## config.mk

```make
export PLATFORM = asap7
export DESIGN_NAME = shift_link_rx
export DESIGN_NICKNAME = d
export VERILOG_FILES = /design/src/rtl/shift_link_rx.sv
export SDC_FILE = /design/constraint.sdc
export NUM_CORES = 1
export LEC_CHECK = 0
export BUFFER_PORTS_ARGS = -buffer_cell BUFx2_ASAP7_75t_R
export CORE_ASPECT_RATIO = 1.5
export CORE_MARGIN = 1.5
export CORE_UTILIZATION = 50
export CORNER = TC
export DETAILED_ROUTE_END_ITERATION = 8
export GPL_TIMING_DRIVEN = 0
export PLACE_DENSITY = 0.75
export SYNTH_ARGS = -nofsm -noshare
export SYNTH_HDL_FRONTEND = slang
export SYNTH_SLANG_ARGS = --single-unit
```

## constraint.sdc

```tcl
# times in ps, capacitances in fF
create_clock -name clk -period 260 [get_ports clk]
set_input_delay 26 -clock clk [delete_from_list [all_inputs] [get_ports clk]]
set_output_delay 26 -clock clk [all_outputs]
set_load 1 [all_outputs]
```

## src/rtl/shift_link_rx.sv

```systemverilog
// Serial LSB-first word receiver with a valid/ready word output and a sticky overflow flag.
// Optional even parity bit per frame when SHIFT_LINK_RX_PARITY_EN is defined.
module shift_link_rx #(
  parameter int DATA_WIDTH = 16
) (
  input  logic                  clk,
  input  logic                  rst,
  input  logic                  ser_valid,
  input  logic                  ser_data,
  input  logic                  ser_start,
  output logic [DATA_WIDTH-1:0] out_data,
  output logic                  out_valid,
  input  logic                  out_ready,
  output logic                  out_perr,
  output logic                  overflow,
  input  logic                  clr_ovf,
  output logic                  busy
);
  // One extra counter value is needed to reach the parity bit position.
  localparam int CW = $clog2(DATA_WIDTH + 1);

  typedef enum logic {IDLE, RECV} state_t;

  state_t                state;
  logic [CW-1:0]         cnt;
  logic [DATA_WIDTH-1:0] sh;
  logic [DATA_WIDTH-1:0] sh_nxt;
  logic [DATA_WIDTH-1:0] word;
  logic                  done;
  logic                  accept;

  assign sh_nxt = {ser_data, sh[DATA_WIDTH-1:1]};
  assign accept = !out_valid || out_ready;
  assign busy   = (state == RECV);

`ifdef SHIFT_LINK_RX_PARITY_EN
  logic perr;
  logic perr_q;

  always_comb begin
    done = 1'b0;
    word = sh;
    perr = ^{sh, ser_data};
    if (state == RECV && ser_valid && !ser_start)
      done = (cnt == CW'(DATA_WIDTH));
  end

  always_ff @(posedge clk or posedge rst) begin
    if (rst)
      perr_q <= 1'b0;
    else if (done && accept)
      perr_q <= perr;
  end
  assign out_perr = perr_q;
`else
  always_comb begin
    done = 1'b0;
    word = sh_nxt;
    if (state == RECV && ser_valid && !ser_start)
      done = (cnt == CW'(DATA_WIDTH - 1));
  end
  assign out_perr = 1'b0;
`endif

  always_ff @(posedge clk or posedge rst) begin
    if (rst) begin
      state     <= IDLE;
      cnt       <= '0;
      sh        <= '0;
      out_data  <= '0;
      out_valid <= 1'b0;
      overflow  <= 1'b0;
    end else begin
      if (ser_valid && (ser_start || state == RECV)) begin
`ifdef SHIFT_LINK_RX_PARITY_EN
        if (ser_start || cnt != CW'(DATA_WIDTH)) sh <= sh_nxt;
`else
        sh <= sh_nxt;
`endif
        if (ser_start) begin
          state <= RECV;
          cnt   <= CW'(1);
        end else if (done) begin
          state <= IDLE;
          cnt   <= '0;
        end else begin
          cnt <= cnt + CW'(1);
        end
      end

      if (done) begin
        if (accept) begin
          out_data  <= word;
          out_valid <= 1'b1;
        end
      end else if (out_valid && out_ready) begin
        out_valid <= 1'b0;
      end

      // A drop on the same edge as clr_ovf wins.
      if (done && !accept)
        overflow <= 1'b1;
      else if (clr_ovf)
        overflow <= 1'b0;
    end
  end
endmodule

```

## asap7_excerpts/config.mk

```make
# From asap7/config.mk (excerpt)
# A value set with ?= is a default, which the design's own settings replace.
export DONT_USE_CELLS          = *x1p*_ASAP7* *xp*_ASAP7*
export DONT_USE_CELLS          += SDF* ICG*
export MIN_ROUTING_LAYER       ?= M2
export MIN_CLK_ROUTING_LAYER   ?= M4
export MAX_ROUTING_LAYER       ?= M7
```

## asap7_excerpts/tech.lef

```lef
# From asap7/lef/asap7_tech_1x_201209.lef (excerpt)
LAYER M1
  TYPE ROUTING ;
  DIRECTION VERTICAL ;
  PITCH 0.036 ;
  WIDTH 0.018 ;
END M1
LAYER M2
  TYPE ROUTING ;
  DIRECTION HORIZONTAL ;
  WIDTH 0.018 ;
  PITCH 0.045 0.036 ;
END M2
LAYER M3
  TYPE ROUTING ;
  DIRECTION VERTICAL ;
  PITCH 0.036 ;
  WIDTH 0.018 ;
END M3
LAYER M4
  TYPE ROUTING ;
  DIRECTION HORIZONTAL ;
  PITCH 0.048 ;
  WIDTH 0.024 ;
END M4
LAYER M5
  TYPE ROUTING ;
  DIRECTION VERTICAL ;
  PITCH 0.048 ;
  WIDTH 0.024 ;
END M5
LAYER M6
  TYPE ROUTING ;
  DIRECTION HORIZONTAL ;
  PITCH 0.064 ;
  WIDTH 0.032 ;
END M6
LAYER M7
  TYPE ROUTING ;
  DIRECTION VERTICAL ;
  PITCH 0.064 ;
  WIDTH 0.032 ;
  TYPE ROUTING ;
  DIRECTION VERTICAL ;
END M7
# From asap7/lef/asap7sc7p5t_28_R_1x_220121a.lef (excerpt)
SITE asap7sc7p5t
  CLASS CORE ;
  SIZE 0.054 BY 0.270 ;
END asap7sc7p5t
```

## asap7_excerpts/setRC.tcl

```tcl
# From asap7/setRC.tcl (excerpt)
# kohm/um and fF/um, for estimates until the routed wires are extracted.
set_layer_rc -layer M2 -resistance 4.62311E-02 -capacitance 1.84542E-01
set_layer_rc -layer M3 -resistance 3.63251E-02 -capacitance 1.53955E-01
set_layer_rc -layer M4 -resistance 2.03083E-02 -capacitance 1.89434E-01
set_layer_rc -layer M5 -resistance 1.93005E-02 -capacitance 1.71593E-01
set_layer_rc -layer M6 -resistance 1.18619E-02 -capacitance 1.76146E-01
set_layer_rc -layer M7 -resistance 1.25311E-02 -capacitance 1.47030E-01
set_wire_rc -signal -resistance 3.23151E-02 -capacitance 1.73323E-01
set_wire_rc -clock -resistance 5.13971E-02 -capacitance 1.44549E-01
```

## asap7_excerpts/cells.lib

```liberty
/* Parts of the Liberty data used for synthesis and timing (excerpt, values as in the source). It
   holds, for a selection of cell families, the type with the most instances after synthesis of run
   1. Some cells of the worst setup path after layout of run 1 are included. Some of that path's
   arcs have their delay table, in full. All files have the units and conditions of the first. Other
   cells, attributes and tables are omitted. */
/* asap7/lib/NLDM/asap7sc7p5t_AO_RVT_TT_nldm_211120.lib.gz */
library (asap7sc7p5t_AO_RVT_TT_nldm_211120) {
  delay_model : table_lookup;
  capacitive_load_unit (1,ff);
  leakage_power_unit : "1pW";
  time_unit : "1ps";
  voltage_unit : "1V";
  input_threshold_pct_fall : 50;
  input_threshold_pct_rise : 50;
  nom_temperature : 25;
  nom_voltage : 0.7;
  output_threshold_pct_fall : 50;
  output_threshold_pct_rise : 50;
  slew_lower_threshold_pct_fall : 10;
  slew_lower_threshold_pct_rise : 10;
  slew_upper_threshold_pct_fall : 90;
  slew_upper_threshold_pct_rise : 90;
  operating_conditions (PVT_0P7V_25C) {
    process : 1;
    temperature : 25;
    voltage : 0.7;
  }
  lu_table_template (delay_template_7x7_x1) {
    variable_1 : input_net_transition;
    variable_2 : total_output_net_capacitance;
  }
  cell (AOI21x1_ASAP7_75t_R) {
    area : 0.11664;
    leakage_power () {
      value : 126.959;
    }
    pin (Y) {
      direction : output;
      function : "(!A1 * !B) + (!A2 * !B)";
      timing () {
        related_pin : "A2";
        timing_sense : negative_unate;
        timing_type : combinational;
        cell_fall (delay_template_7x7_x1) {
          index_1 ("5, 10, 20, 40, 80, 160, 320");
          index_2 ("0.36, 0.72, 1.44, 2.88, 5.76, 11.52, 23.04");
          values ( \
            "6.73673, 7.811, 9.91174, 14.0489, 22.2616, 38.611, 71.2848", \
            "7.90629, 9.02455, 11.1392, 15.2868, 23.5011, 39.8788, 72.515", \
            "9.68339, 10.9649, 13.3614, 17.7008, 25.9404, 42.3269, 74.9015", \
            "12.2613, 13.8808, 16.7794, 21.8327, 30.7354, 47.1422, 79.8268", \
            "15.6422, 17.7701, 21.5903, 27.9274, 38.5339, 56.5924, 89.5696", \
            "19.6547, 22.5813, 27.8031, 36.315, 50.07, 71.9554, 108.557", \
            "24.397, 28.3656, 35.4219, 46.8271, 65.4933, 93.9671, 138.275" \
          );
        }
      }
    }
    pin (A1) {
      direction : input;
      capacitance : 1.11252;
      rise_capacitance : 1.09883;
      fall_capacitance : 1.11252;
    }
    pin (A2) {
      direction : input;
      capacitance : 0.963289;
      rise_capacitance : 0.963289;
      fall_capacitance : 0.962465;
    }
    pin (B) {
      direction : input;
      capacitance : 1.13437;
      rise_capacitance : 1.13437;
      fall_capacitance : 1.1324;
    }
  }
}
/* asap7/lib/NLDM/asap7sc7p5t_INVBUF_RVT_TT_nldm_220122.lib.gz */
library (asap7sc7p5t_INVBUF_RVT_TT_nldm_211120) {
  cell (INVx1_ASAP7_75t_R) {
    area : 0.04374;
    leakage_power () {
      value : 51.1588;
    }
    pin (Y) {
      direction : output;
      function : "!A";
    }
    pin (A) {
      direction : input;
      capacitance : 0.619928;
      rise_capacitance : 0.619928;
      fall_capacitance : 0.619647;
    }
  }
}
/* asap7/lib/NLDM/asap7sc7p5t_SEQ_RVT_TT_nldm_220123.lib */
library (asap7sc7p5t_SEQ_RVT_TT_nldm_220123) {
  lu_table_template (delay_template_7x7) {
    variable_1 : input_net_transition;
    variable_2 : total_output_net_capacitance;
  }
  cell (DFFASRHQNx1_ASAP7_75t_R) {
    area : 0.37908;
    leakage_power () {
      value : 288.555;
    }
    pin (QN) {
      direction : output;
      function : "IQN";
      timing () {
        related_pin : "CLK";
        timing_sense : non_unate;
        timing_type : rising_edge;
        cell_fall (delay_template_7x7) {
          index_1 ("5, 10, 20, 40, 80, 160, 320");
          index_2 ("0.72, 1.44, 2.88, 5.76, 11.52, 23.04, 46.08");
          values ( \
            "52.3163, 58.133, 67.2161, 80.6453, 102.26, 141.037, 216.121", \
            "54.0278, 59.8579, 68.9454, 82.3745, 103.994, 142.767, 217.848", \
            "57.3852, 63.2169, 72.3062, 85.7377, 107.359, 146.133, 221.215", \
            "63.0432, 68.8819, 77.9739, 91.4094, 113.046, 151.79, 226.828", \
            "71.2421, 77.1001, 86.1947, 99.6339, 121.274, 160.028, 235.072", \
            "82.509, 88.3227, 97.4044, 110.844, 132.466, 171.227, 246.26", \
            "97.6352, 103.419, 112.47, 125.896, 147.549, 186.348, 261.403" \
          );
        }
      }
    }
    pin (CLK) {
      direction : input;
      capacitance : 0.462899;
      rise_capacitance : 0.462899;
      fall_capacitance : 0.461096;
    }
    pin (D) {
      direction : input;
      capacitance : 0.561679;
      rise_capacitance : 0.561679;
      fall_capacitance : 0.558755;
    }
    pin (RESETN) {
      direction : input;
      capacitance : 0.73979;
      rise_capacitance : 0.73979;
      fall_capacitance : 0.737324;
    }
    pin (SETN) {
      direction : input;
      capacitance : 1.07945;
      rise_capacitance : 1.07724;
      fall_capacitance : 1.07945;
    }
    ff (IQN,IQNN) {
      clear : "!SETN";
      clocked_on : "CLK";
      next_state : "!D";
      preset : "!RESETN";
    }
  }
}
/* asap7/lib/NLDM/asap7sc7p5t_SIMPLE_RVT_TT_nldm_211120.lib.gz */
library (asap7sc7p5t_SIMPLE_RVT_TT_nldm_211120) {
  lu_table_template (delay_template_7x7_x1) {
    variable_1 : input_net_transition;
    variable_2 : total_output_net_capacitance;
  }
  cell (OR4x1_ASAP7_75t_R) {
    area : 0.10206;
    pin (Y) {
      direction : output;
      function : "(A) + (B) + (C) + (D)";
      timing () {
        related_pin : "A";
        timing_sense : positive_unate;
        timing_type : combinational;
        cell_fall (delay_template_7x7_x1) {
          index_1 ("5, 10, 20, 40, 80, 160, 320");
          index_2 ("0.72, 1.44, 2.88, 5.76, 11.52, 23.04, 46.08");
          values ( \
            "31.7586, 35.8419, 42.4204, 53.4668, 73.1916, 110.874, 185.607", \
            "32.5444, 36.6141, 43.2247, 54.2586, 73.9771, 111.687, 186.401", \
            "34.8746, 38.9533, 45.5377, 56.5837, 76.3293, 114.017, 188.751", \
            "40.6072, 44.657, 51.1899, 62.2446, 81.9758, 119.677, 194.4", \
            "49.3428, 53.5045, 60.4767, 71.8602, 91.7959, 129.553, 204.302", \
            "62.3564, 66.7744, 73.6248, 84.9738, 105.066, 143.264, 217.928", \
            "81.5583, 86.2878, 93.4991, 105.023, 125.225, 163.369, 238.772" \
          );
        }
      }
    }
    pin (A) {
      direction : input;
      capacitance : 0.596175;
      rise_capacitance : 0.596175;
      fall_capacitance : 0.592498;
    }
    pin (B) {
      direction : input;
      capacitance : 0.551855;
      rise_capacitance : 0.541074;
      fall_capacitance : 0.551855;
    }
    pin (C) {
      direction : input;
      capacitance : 0.547777;
      rise_capacitance : 0.537029;
      fall_capacitance : 0.547777;
    }
    pin (D) {
      direction : input;
      capacitance : 0.567232;
      rise_capacitance : 0.554792;
      fall_capacitance : 0.567232;
    }
  }
}
```

# After elaboration in Yosys (flattened, before gate mapping)
# Index checks and enable logic that the tools add are counted.
[word_totals]
reg_bits = 40
latch_bits = 0
ram_bits = 0
mem_bits_ro = 0
input_bits = 7
output_inout_bits = 20
elab_cells = 35
memories = 0
[op_classes]
add_sub_neg = 1
multipliers = 0
div_mod_pow = 0
magnitude_cmp = 0
n_eq_ne = 2
shift = 0
muxes = 10
bitwise = 0
reduce_logical = 16
[ops]
columns = ["operator", "n"]
rows = [
  ["2-to-1 mux 5 bit", 2],
  ["2-to-1 mux 1 bit", 8],
  ["AND reduction 2 bit", 3],
  ["nonzero test 2 bit", 3],
  ["adder 5 x 1 -> 5 bit (second input constant)", 1],
  ["equality test 5 x 4 -> 1 bit (second input constant)", 1],
  ["logical AND 1 bit", 5],
  ["zero test 1 bit", 3],
  ["logical OR 1 bit", 2],
  ["!= test 2 x 1 -> 1 bit (second input constant)", 1],
]

# Logic depth before layout (Yosys ltp)
# Gate-level depths: netlist of run 1.
[depth]
word_depth = 5
depth_mapped = 7
ltp_nobuf = 4

# Least setup slack after synthesis of run 1
# OpenSTA, ideal clock, no wires.
[synth_path]
kind = "register to register"
startpoint = "register cnt[0]"
endpoint = "register out_data[13]"
setup_time_ps = 24.7
arrival_ps = 243.4
required_time_ps = 235.3
slack_ps = -8.2
stages_incl_launch_ff = 8
path_buffers = 3
synth_period_minus_slack_ps = 268.2
cell_sequence = "DFFASRHQNx1 -> BUFx6f -> OR4x1 -> OR4x1 -> BUFx6f -> BUFx6f -> OA21x2 -> AOI21x1"
[synth_via]
elab_chain_len = 3
[synth_lines]
columns = ["item", "line_no", "rtl"]
rows = [
  ["from (decl)", "25", "logic [CW-1:0] cnt;"],
  ["from (signal assigned)", "87", "cnt <= cnt + CW'(1);"],
  ["equality test 5 x 4 -> 1 bit", "60", "done = (cnt == CW'(DATA_WIDTH - 1));"],
  ["2-to-1 mux 1 bit", "59", "if (state == RECV && ser_valid && !ser_start)"],
  ["AND reduction 2 bit (no line)", "n/a", ""],
  ["to (signal assigned)", "93", "out_data <= word;"],
  ["to (decl)", "11", "output logic [DATA_WIDTH-1:0] out_data,"],
]
# Every way passes these cells.
# A chain may end at the register's enable or synchronous reset.

# Worst setup path after layout of run 1
[layout_path]
startpoint = "register cnt[3]"
endpoint = "register out_data[1]"
# Same word-level chain as after synthesis.

# The excerpt's cells in the synthesized netlist of run 1
[synth_cells_by_type]
columns = ["cell", "n", "area_um2"]
rows = [
  ["DFFASRHQNx1", 39, 14.784],
  ["AOI21x1", 30, 3.499],
  ["INVx1", 27, 1.181],
  ["OR4x1", 2, 0.204],
  ["other types (17)", 67, 6.430],
  ["total", 165, 26.098],
]

# Slew, load and delay along the final worst setup path of run 1
# Loads are pin plus wire capacitance. Wire resistance can move a delay away from a plain table lookup.
[layout_launch]
kind = "register to register"
launch_clock_arrival_ps = 51.4
[layout_arcs]
columns = ["cell", "arc", "edges", "input_wire_delay_ps", "input_slew_ps", "output_load_fF", "arc_delay_ps"]
rows = [
  ["DFFASRHQNx1", "CLK->QN", "rise->fall", 0.0, 30.6, 1.99, 69.7],
  ["OR4x1", "A->Y", "fall->fall", 0.1, 32.4, 1.49, 42.6],
  ["OR4x1", "C->Y", "fall->fall", 0.2, 19.8, 2.15, 46.2],
  ["BUFx3", "A->Y", "fall->fall", 0.1, 24.6, 3.00, 25.6],
  ["BUFx6f", "A->Y", "fall->fall", 0.6, 12.3, 2.15, 17.9],
  ["NOR2x2", "B->Y", "fall->rise", 0.2, 7.1, 5.09, 16.2],
  ["BUFx6f", "A->Y", "rise->rise", 0.3, 36.2, 6.46, 26.3],
  ["AOI21x1", "A2->Y", "rise->fall", 1.2, 15.4, 0.62, 9.7],
]
[layout_capture]
arrival_ps = 308.4
required_time_ps = 307.9
slack_ps = -0.5

==> results of run 1 <==
[worst min-delay path by stage]
| stage | start | endpoint |
|---|---|---|
| 4_1_cts | clr_ovf | overflow |
| 3_3_place_gp | clr_ovf | overflow |
| 5_1_grt | clr_ovf | overflow |
| 6_report | clr_ovf | overflow |
| 2_1_floorplan | clr_ovf | overflow |
| 3_5_place_dp | clr_ovf | overflow |
[cells in the final DEF (no fill, tap or decap), drive strengths merged]
master / count
OAI22: 1
INV: 27
OR2: 1
AO22: 1
AND3: 1
NAND2: 2
NOR2: 4
AO21: 3
AOI21: 30
AND2: 15
OR4: 2
OA21: 22
AND4: 1
BUF: 61
TIELO: 1
AO32: 1
OAI21: 1
DFFASRHQN: 39
OR3: 3
TIEHI: 39
[where the power goes]
part / leakage [nW] / total (mW) / internal (mW) / switching, mW
registers: 7.53 / 0.183 / 0.167 / 0.0155
logic: 21.7 / 0.0477 / 0.0222 / 0.0254
clock network: 0.887 / 0.103 / 0.0489 / 0.0537
total: 30.1 / 0.333 / 0.238 / 0.0946
[per-layer routing]
metal | global-route usage (%) | wire [um]
M6 | 0 | 0
M3 | 12.2 | 238
M5 | 2.15 | 16
M7 | 0 | 0
M2 | 11.3 | 160
M4 | 1.89 | 28
[layout make-up]
type                            count  area, sq um
Tie cell                           40         1.75
Clock buffer                        8        0.787
Sequential cell                    39         14.8
Fill cell                         276         16.4
Timing Repair Buffer               45         4.01
Multi-Input combinational cell     88         9.16
Buffer                              8        0.919
Inverter                           27         1.18
Tap cell                           64         1.87
[tightest hold or removal path, stage by stage]
cell	delay (ps)
BUFx2	13
BUFx2	16
BUFx2	16
OAI22x1	8
[logic make-up after synthesis]
family | after synthesis | synth area share (%)
AO/OA/AOI/OAI | 59 | 25.0
buffers and inverters | 36 | 8.16
other | 2 | 0.335
AND/OR/NAND/NOR | 29 | 9.89
flip-flops | 39 | 56.6
[sequential cells by signal, summed over array words and instances (netlist names)]
name,cells
busy,1
cnt,5
out_data,16
out_valid,1
overflow,1
sh,15
[through the flow]
step                TNS, ps  utilization (%)  cells  hold WS (ps)  total power, mW
finish                -2.51             67.7    319          6.26            0.333
global placement       -137             62.1    292          38.0            0.230
global route           -101             67.7    319          3.77            0.344
floorplan             -39.2                -    203          20.7            0.224
CTS                    -112             66.7    316          4.88            0.336
detailed placement     -144             62.6    294          38.3            0.232
[timing repair]
item	CTS	global route
gates cloned	2	1
gates resized for setup	3	9
hold buffers	6	0
pin swaps	2	3
endpoints found under the setup margin	15	18
setup buffers	6	3
hold endpoints to repair	4	0
==> impl_metrics.csv, run 1 <==
group,metric,value,unit
timing,fin_ws,-0.477,ps
detailed_routing,remaining_drc_errors,0,
grt,grt_pass1_wl,757,um
placement,placedInstanceArea,31.9,sq um
layout,area_growth_syn_to_layout,32.0,%
timing,timing.final.max_slew_violations,0,
critical_path,worst-path-buf-inv,3,
timing,post-route-min-period,260,ps
clock_tree,clock_latency,53,ps
placement,half_perimeter_wire_length_of_the_detailed_placement_result,322,um
detailed_routing,detailedRoute.firstPassIterationCount,2,
layout,diodes,0,
synthesis,synth-async-reset-ratio,100,%
power,power_density,9660,mW/mm^2
timing,setup_violations,9,
critical_path,critical_path_cell_sequence,"OR4x1 -> OR4x1 -> BUFx3 -> BUFx6f -> NOR2x2 -> BUFx6f -> AOI21x1",
synthesis,post-synth-top-area-cell,"DFFASRHQNx1",
synthesis,synth_warnings,1,
timing,max-slew-margin-rel,57.5,%
min_path,timing.hold.worst.class,"input port to register",
placement,portBuffers,25,
critical_path,startpoint,"cnt[3]",
grt,via_count_of_the_first_global_routing_pass,1658,
floorplan,pin_count,27,
critical_path,path_depth_of_the_worst_reg2reg_path,7,
floorplan,initial_core_util,51.3,%
job,drv_cap,0,
synthesis,ys_top_cells_by_area,"DFFASRHQNx1 (57%), AOI21x1 (13%), OA21x2 (8.6%), AND2x2 (5.0%), INVx1 (4.5%)",
timing,rsz0062_at_grt,"yes",
placement,gpl.final_weighted_congestion,0.490,
min_path,worst_hold_stages,4,
clock_tree,cts_tree,"built",
clock_tree,cts_num_sinks,39,
synthesis,yosysSeqAreaShare,56.6,%
critical_path,cp_slowest_cell,"DFFASRHQNx1",
floorplan,dieHeight,11.8,um
synthesis,yosys_most_used_dff,"DFFASRHQNx1",
floorplan,std_cell_rows,32,
placement,detailedPlace.worstSlack,-18.3,ps
critical_path,critPathArrivalTime,308,ps
clock_tree,cts_inserted_buffers,5,
detailed_routing,vias_per_cell,5.28,
critical_path,worst_setup_path_end_kind,"register",
power,maximum_vdd_drop,5.97,mV
layout,design.final.nets,261,
critical_path,worst_path_dominant_cell_family,"simple AND/OR/NAND/NOR gates",
timing,clock-skew-final,5.14,ps
detailed_routing,num_vias,1683,
detailed_routing,drtAntennaViolNets,0,
synthesis,synthesis.instances,165,
timing,min_period_over_period,100,%
synthesis,synthesis.area,26.1,sq um
critical_path,cp.required,308,ps
critical_path,worst_case_register_to_register_setup_slack,-0.5,ps
grt,grt_ovf,0,
detailed_routing,route.detailed.wl_per_inst,1.39,um
critical_path,critPathKind,"register to register",
synthesis,synth_top_cell_area_share,56.6,%
floorplan,die_width,8.90,um
layout,fin_area,34.5,sq um
synthesis,synth_cell_type_count,21,
synthesis,synthesized_area_per_cell,0.158,sq um
detailed_routing,totalWireLength,444,um
critical_path,critPathMaxStageDelay,70,ps
critical_path,timing.critical_path.fanout_max,5,
critical_path,r2r_start,"cnt[3]",
floorplan,die_area,105,sq um
clock_tree,cts_max_level,2,
outcome,failed_checks,"negative setup slack",
critical_path,crit-reg2reg-capture,"out_data[1]",
grt,grt_start_max_net_pins,17,
grt,grt_util_all_layers,5.67,%
layout,drive_above_1_share,39.2,%
critical_path,path_depth,7,
clock_tree,cts.path.max_buffers,2,
synthesis,cell_with_the_most_instances_after_synthesis,"DFFASRHQNx1",
critical_path,critPathLaunchType,"register",
synthesis,synth_top_cells_by_count,"DFFASRHQNx1 (39), AOI21x1 (30), INVx1 (27)",
clock_tree,cts-root-buf,"BUFx2",
floorplan,placeableCoreArea,50.9,sq um
timing,max_freq,3840,MHz
timing,worst-slew-pin-transition,136,ps
synthesis,yosys_register_bits,39,
detailed_routing,first_iter_violations,32,
power,total_leakage_power,30.1,nW
critical_path,critPathCapture,"out_data[1]",
clock_tree,clk_transition_reported_paths,34,ps
outcome,outcome,"finished with violations",
timing,timing.final.hold_violations,0,
Power figures use the tool's default switching activity.
==> run 2: changes to the inputs <==
--- a/config.mk
+++ b/config.mk
@@ -13,6 +13,7 @@
 export DETAILED_ROUTE_END_ITERATION = 8
 export GPL_TIMING_DRIVEN = 0
 export PLACE_DENSITY = 0.75
+export SKIP_LAST_GASP = 1
 export SYNTH_ARGS = -nofsm -noshare
 export SYNTH_HDL_FRONTEND = slang
 export SYNTH_SLANG_ARGS = --single-unit
==> impl_metrics.csv, run 2 (same netlist as run 1, synthesis figures left out) <==
group,metric,value,unit
timing,max_freq,3840,MHz
timing,max-slew-margin-rel,57.5,%
grt,grt_pass1_wl,757,um
detailed_routing,m3RoutedLength,238,um
clock_tree,cts_tree,"built",
layout,multi_input_area,9.16,sq um
timing,timing.final.hold_violations,0,
timing,post-route-min-period,260,ps
floorplan,die_width,8.90,um
detailed_routing,first_iter_violations,32,
timing,setup_violations,9,
grt,grt_ovf,0,
critical_path,critPathArrivalTime,308,ps
job,drv_cap,0,
critical_path,critPathLaunchType,"register",
layout,area_growth_syn_to_layout,32.0,%
floorplan,initial_core_util,51.3,%
clock_tree,clock_latency,53,ps
timing,fin_worst_hold_slack,6.25,ps
detailed_routing,wl_m2,160,um
layout,design.final.nets,261,
detailed_routing,route.detailed.wl_per_inst,1.39,um
timing,worst-slew-pin-transition,136,ps
clock_tree,cts_inserted_buffers,5,
floorplan,pin_count,27,
clock_tree,cts_max_level,2,
layout,commonest_cells_after_routing_fill_and_taps_aside,"BUFx2 (42), DFFASRHQNx1 (39), TIEHIx1 (39)",
layout,largest_reg_flops,16,
floorplan,dieHeight,11.8,um
clock_tree,cts_num_sinks,39,
floorplan,std_cell_rows,32,
layout,sequential_cell_area,14.8,sq um
power,design_power_total,0.333,mW
critical_path,timing.critical_path.fanout_max,5,
placement,gpl.final_weighted_congestion,0.490,
floorplan,placeableCoreArea,50.9,sq um
detailed_routing,remaining_drc_errors,0,
min_path,timing.hold.worst.class,"input port to register",
layout,leading_cell_type_in_the_layout_fill_and_taps_excluded,"BUFx2",
critical_path,critPathKind,"register to register",
layout,regMostFlops,"out_data",
power,maximum_vdd_drop,5.97,mV
detailed_routing,detailedRoute.firstPassIterationCount,2,
layout,finalNonFillerCells,319,
detailed_routing,vias_per_cell,5.28,
placement,half_perimeter_wire_length_of_the_detailed_placement_result,322,um
grt,via_count_of_the_first_global_routing_pass,1658,
clock_tree,cts.path.max_buffers,2,
timing,timing.final.max_slew_violations,0,
placement,place.detailed.instances,294,
timing,rsz0062_at_grt,"yes",
critical_path,worst_setup_path_end_kind,"register",
outcome,outcome,"finished with violations",
outcome,failed_checks,"negative setup slack",
detailed_routing,drtAntennaViolNets,0,
placement,detailedPlace.worstSlack,-18.3,ps
grt,grt_util_all_layers,5.67,%
power,power_density,9660,mW/mm^2
layout,drive_above_1_share,39.2,%
detailed_routing,totalWireLength,444,um
timing,clock-skew-final,5.14,ps
grt,grt_start_max_net_pins,17,
clock_tree,clk_transition_reported_paths,34,ps
floorplan,die_area,105,sq um
clock_tree,cts-root-buf,"BUFx2",
layout,top_regs,"out_data (16), sh (15), cnt (5)",
timing,min_period_over_period,100,%
critical_path,cp.required,308,ps
layout,diodes,0,
layout,fillerInstances,276,
timing,fin_ws,-0.477,ps
power,total_leakage_power,30.1,nW
detailed_routing,wl_m4,28,um
detailed_routing,num_vias,1683,
placement,portBuffers,25,
run 2: cell counts in the layout (fill, tap and decap cells not counted):
Identical to the previous run, type by type.
run 2: routing by layer:
| metal | track usage [%] | part of all wire, % | vias to the layer above |
|---|---|---|---|
| M1 | - | - | 667 |
| M2 | 11.3 | 36 | 917 |
| M3 | 12.2 | 54 | 82 |
| M4 | 1.89 | 6.3 | 17 |
| M5 | 2.15 | 3.6 | 0 |
| M6 | 0 | 0 | 0 |
| M7 | 0 | 0 | - |
run 2: worst paths after layout:
check                         start          end  slack, ps  cells past startpoint
max                          cnt[3]  out_data[1]       -0.5                      7
min                         clr_ovf     overflow          6                      4
max reg2reg                  cnt[3]  out_data[1]       -0.5                      7
min reg2reg                overflow     overflow         56                      1
max in group asynchronous       rst       cnt[0]        136                      5
min in group asynchronous       rst  out_data[0]         16                      3
run 2: power by group:
part	total, mW	internal, mW	switching, mW
combinational	0.0477	0.0222	0.0254
clock	0.103	0.0489	0.0537
sequential	0.183	0.167	0.0155
total	0.333	0.238	0.0946
run 2: worst max-delay path, cell delays in order, from the launching register on:
cell,delay [ps]
DFFASRHQNx1,70
OR4x1,43
OR4x1,46
BUFx3,26
BUFx6f,18
NOR2x2,16
BUFx6f,26
AOI21x1,10
run 2: what timing repair did:
action,in CTS,in global routing
setup endpoints to repair,15,18
resized for setup,3,9
cloned,2,1
setup buffers,6,3
pin swaps,1,3
endpoints found under the hold margin,4,0
hold buffers,6,0
run 2: layout make-up:
class,instances,share of cell area [%]
multi-input combinational,88,26.6
inverter,27,3.43
tap,64,5.42
clock buffer,8,2.29
timing repair buffer,45,11.6
sequential,39,42.9
buffer,8,2.67
tie,40,5.08
run 2: per-stage QoR:
stage / instance area [sq um] / util [%] / setup TNS (ps)
after floorplan: 27.9 / - / -39.2
after global placement: 31.6 / 62.1 / -137
after detailed placement: 31.9 / 62.6 / -144
after CTS: 33.9 / 66.7 / -112
after global routing: 34.5 / 67.7 / -101
final: 34.5 / 67.7 / -2.51
==> run 3: changes to the inputs <==
--- a/config.mk
+++ b/config.mk
@@ -8,11 +8,11 @@
 export BUFFER_PORTS_ARGS = -buffer_cell BUFx2_ASAP7_75t_R
 export CORE_ASPECT_RATIO = 1.5
 export CORE_MARGIN = 1.5
-export CORE_UTILIZATION = 50
+export CORE_UTILIZATION = 52
 export CORNER = TC
 export DETAILED_ROUTE_END_ITERATION = 8
 export GPL_TIMING_DRIVEN = 0
-export PLACE_DENSITY = 0.75
+export PLACE_DENSITY = 0.77
 export SKIP_LAST_GASP = 1
 export SYNTH_ARGS = -nofsm -noshare
 export SYNTH_HDL_FRONTEND = slang
==> impl_metrics.csv, run 3 (same netlist as run 1, synthesis figures left out) <==
group,metric,value,unit
outcome,outcome,"finished with violations",
outcome,failed_checks,"negative setup slack",
floorplan,dieHeight,11.7,um
clock_tree,cts-root-buf,"BUFx2",
detailed_routing,remaining_drc_errors,0,
critical_path,critPathKind,"register to register",
layout,regMostFlops,"out_data",
timing,timing.final.max_slew_violations,0,
power,total_leakage_power,28.9,nW
grt,grt_util_all_layers,5.87,%
layout,drive_above_1_share,38.2,%
layout,area_growth_syn_to_layout,30.1,%
layout,fin_area,34.0,sq um
grt,grt_pass1_wl,785,um
floorplan,initial_core_util,54.5,%
detailed_routing,vias_per_cell,5.50,
detailed_routing,route.detailed.wl_per_inst,1.40,um
timing,fin_worst_hold_slack,2.20,ps
detailed_routing,wl_m2,152,um
detailed_routing,m3RoutedLength,229,um
critical_path,cp_slowest_cell,"DFFASRHQNx1",
critical_path,cp.required,294,ps
grt,grt_start_max_net_pins,18,
timing,setup_violations,11,
detailed_routing,num_vias,1720,
floorplan,die_width,8.78,um
layout,diodes,0,
timing,timing.final.hold_violations,0,
timing,max_freq,3770,MHz
detailed_routing,wl_m4,39,um
timing,post-route-min-period,265,ps
critical_path,critical_path_cell_sequence,"OR4x1 -> OR4x1 -> BUFx6f -> BUFx6f -> OA21x2 -> AOI21x1",
floorplan,std_cell_rows,31,
clock_tree,cts_max_level,2,
timing,max-slew-margin-rel,69.5,%
detailed_routing,first_iter_violations,11,
critical_path,worst_setup_path_end_kind,"register",
layout,top_regs,"out_data (16), sh (15), cnt (5)",
timing,worst-slew-pin-transition,97.7,ps
detailed_routing,drtAntennaViolNets,0,
placement,gpl.final_weighted_congestion,0.521,
power,maximum_vdd_drop,5.80,mV
clock_tree,clk_transition_reported_paths,36,ps
timing,fin_ws,-5.27,ps
timing,min_period_over_period,102,%
floorplan,die_area,103,sq um
layout,fillerInstances,271,
critical_path,critPathArrivalTime,300,ps
grt,grt_ovf,0,
critical_path,critPathLaunchType,"register",
floorplan,placeableCoreArea,47.9,sq um
timing,clock-skew-final,5.61,ps
placement,half_perimeter_wire_length_of_the_detailed_placement_result,317,um
critical_path,worst-path-buf-inv,2,
layout,leading_cell_type_in_the_layout_fill_and_taps_excluded,"BUFx2",
power,power_density,9950,mW/mm^2
clock_tree,clock_latency,54,ps
placement,placedInstanceArea,31.9,sq um
layout,commonest_cells_after_routing_fill_and_taps_aside,"BUFx2 (41), DFFASRHQNx1 (39), TIEHIx1 (39)",
floorplan,pin_count,27,
clock_tree,cts.path.max_buffers,2,
grt,via_count_of_the_first_global_routing_pass,1709,
placement,portBuffers,25,
clock_tree,cts_tree,"built",
job,drv_cap,0,
detailed_routing,detailedRoute.firstPassIterationCount,2,
critical_path,timing.critical_path.fanout_max,4,
critical_path,critPathMaxStageDelay,71,ps
layout,largest_reg_flops,16,
min_path,timing.hold.worst.class,"input port to asynchronous set/reset pin",
critical_path,worst_path_dominant_cell_family,"simple AND/OR/NAND/NOR gates",
clock_tree,cts_num_sinks,39,
clock_tree,cts_inserted_buffers,5,
timing,rsz0062_at_grt,"yes",
layout,design.final.nets,257,
detailed_routing,totalWireLength,439,um
==> run 3: changes by cell type in the layout (fill, tap and decap cells not counted), sizes merged <==
| cell | delta |
|---|---|
| BUF | -5 |
| INV | +1 |
==> run 3: per-layer routing <==
metal | GRT usage, % | share of wire (%) | vias up
M4 | 2.12 | 8.9 | 22
M7 | 0 | 0 | -
M3 | 12.1 | 52 | 94
M2 | 12.2 | 35 | 945
M1 | - | - | 659
M6 | 0 | 0 | 0
M5 | 2.18 | 4.1 | 0
==> run 3: cell type report <==
type | instances | area [sq um] | area share, %
Sequential cell | 39 | 14.8 | 43.5
Multi-Input combinational cell | 88 | 9.16 | 27.0
Timing Repair Buffer | 41 | 3.54 | 10.4
Tap cell | 62 | 1.81 | 5.32
Tie cell | 40 | 1.75 | 5.15
Inverter | 27 | 1.18 | 3.48
Buffer | 8 | 0.919 | 2.71
Clock buffer | 7 | 0.744 | 2.19
Clock inverter | 1 | 0.0729 | 0.215
==> run 3: worst paths after layout <==
kind	from	end	slack, ps	cells after the start
hold / removal	rst	out_data[1]	2	3
setup reg to reg	cnt[3]	out_data[11]	-5	6
max in group asynchronous	rst	sh[13]	154	5
min in group clk	clr_ovf	overflow	6	4
hold reg to reg	sh[9]	out_data[8]	55	1
setup / recovery	cnt[3]	out_data[11]	-5	6
==> run 3: worst reg2reg max path, stage by stage, from the launching register on <==
cell	delay [ps]
DFFASRHQNx1	71
OR4x1	45
OR4x1	49
BUFx6f	26
BUFx6f	19
OA21x2	26
AOI21x1	12
==> run 3: power by group <==
group | switching [mW] | total (mW) | internal (mW)
clock network | 0.0574 | 0.107 | 0.0500
logic | 0.0255 | 0.0480 | 0.0225
registers | 0.0154 | 0.182 | 0.167
total | 0.0983 | 0.338 | 0.240
==> run 3: repair_timing <==
action                                 CTS  global route
hold buffers                             6             0
gates cloned                             1             1
pin swaps                                2             3
setup buffers                            6             1
resized for setup                        4             2
endpoints found under the hold margin   13             0
setup endpoints to repair               16            18
==> run 3: stage by stage <==
stage	total power [mW]	cells	util, %	worst slack [ps]	setup TNS [ps]
after global routing	0.350	313	70.9	-11.8	-116
after global placement	0.231	290	65.8	-16.7	-137
after detailed placement	0.233	292	66.5	-18.2	-155
final	0.338	313	70.9	-5.27	-30.9
after CTS	0.341	313	70.9	-12.8	-135
after floorplan	0.224	203	-	-5.72	-39.2
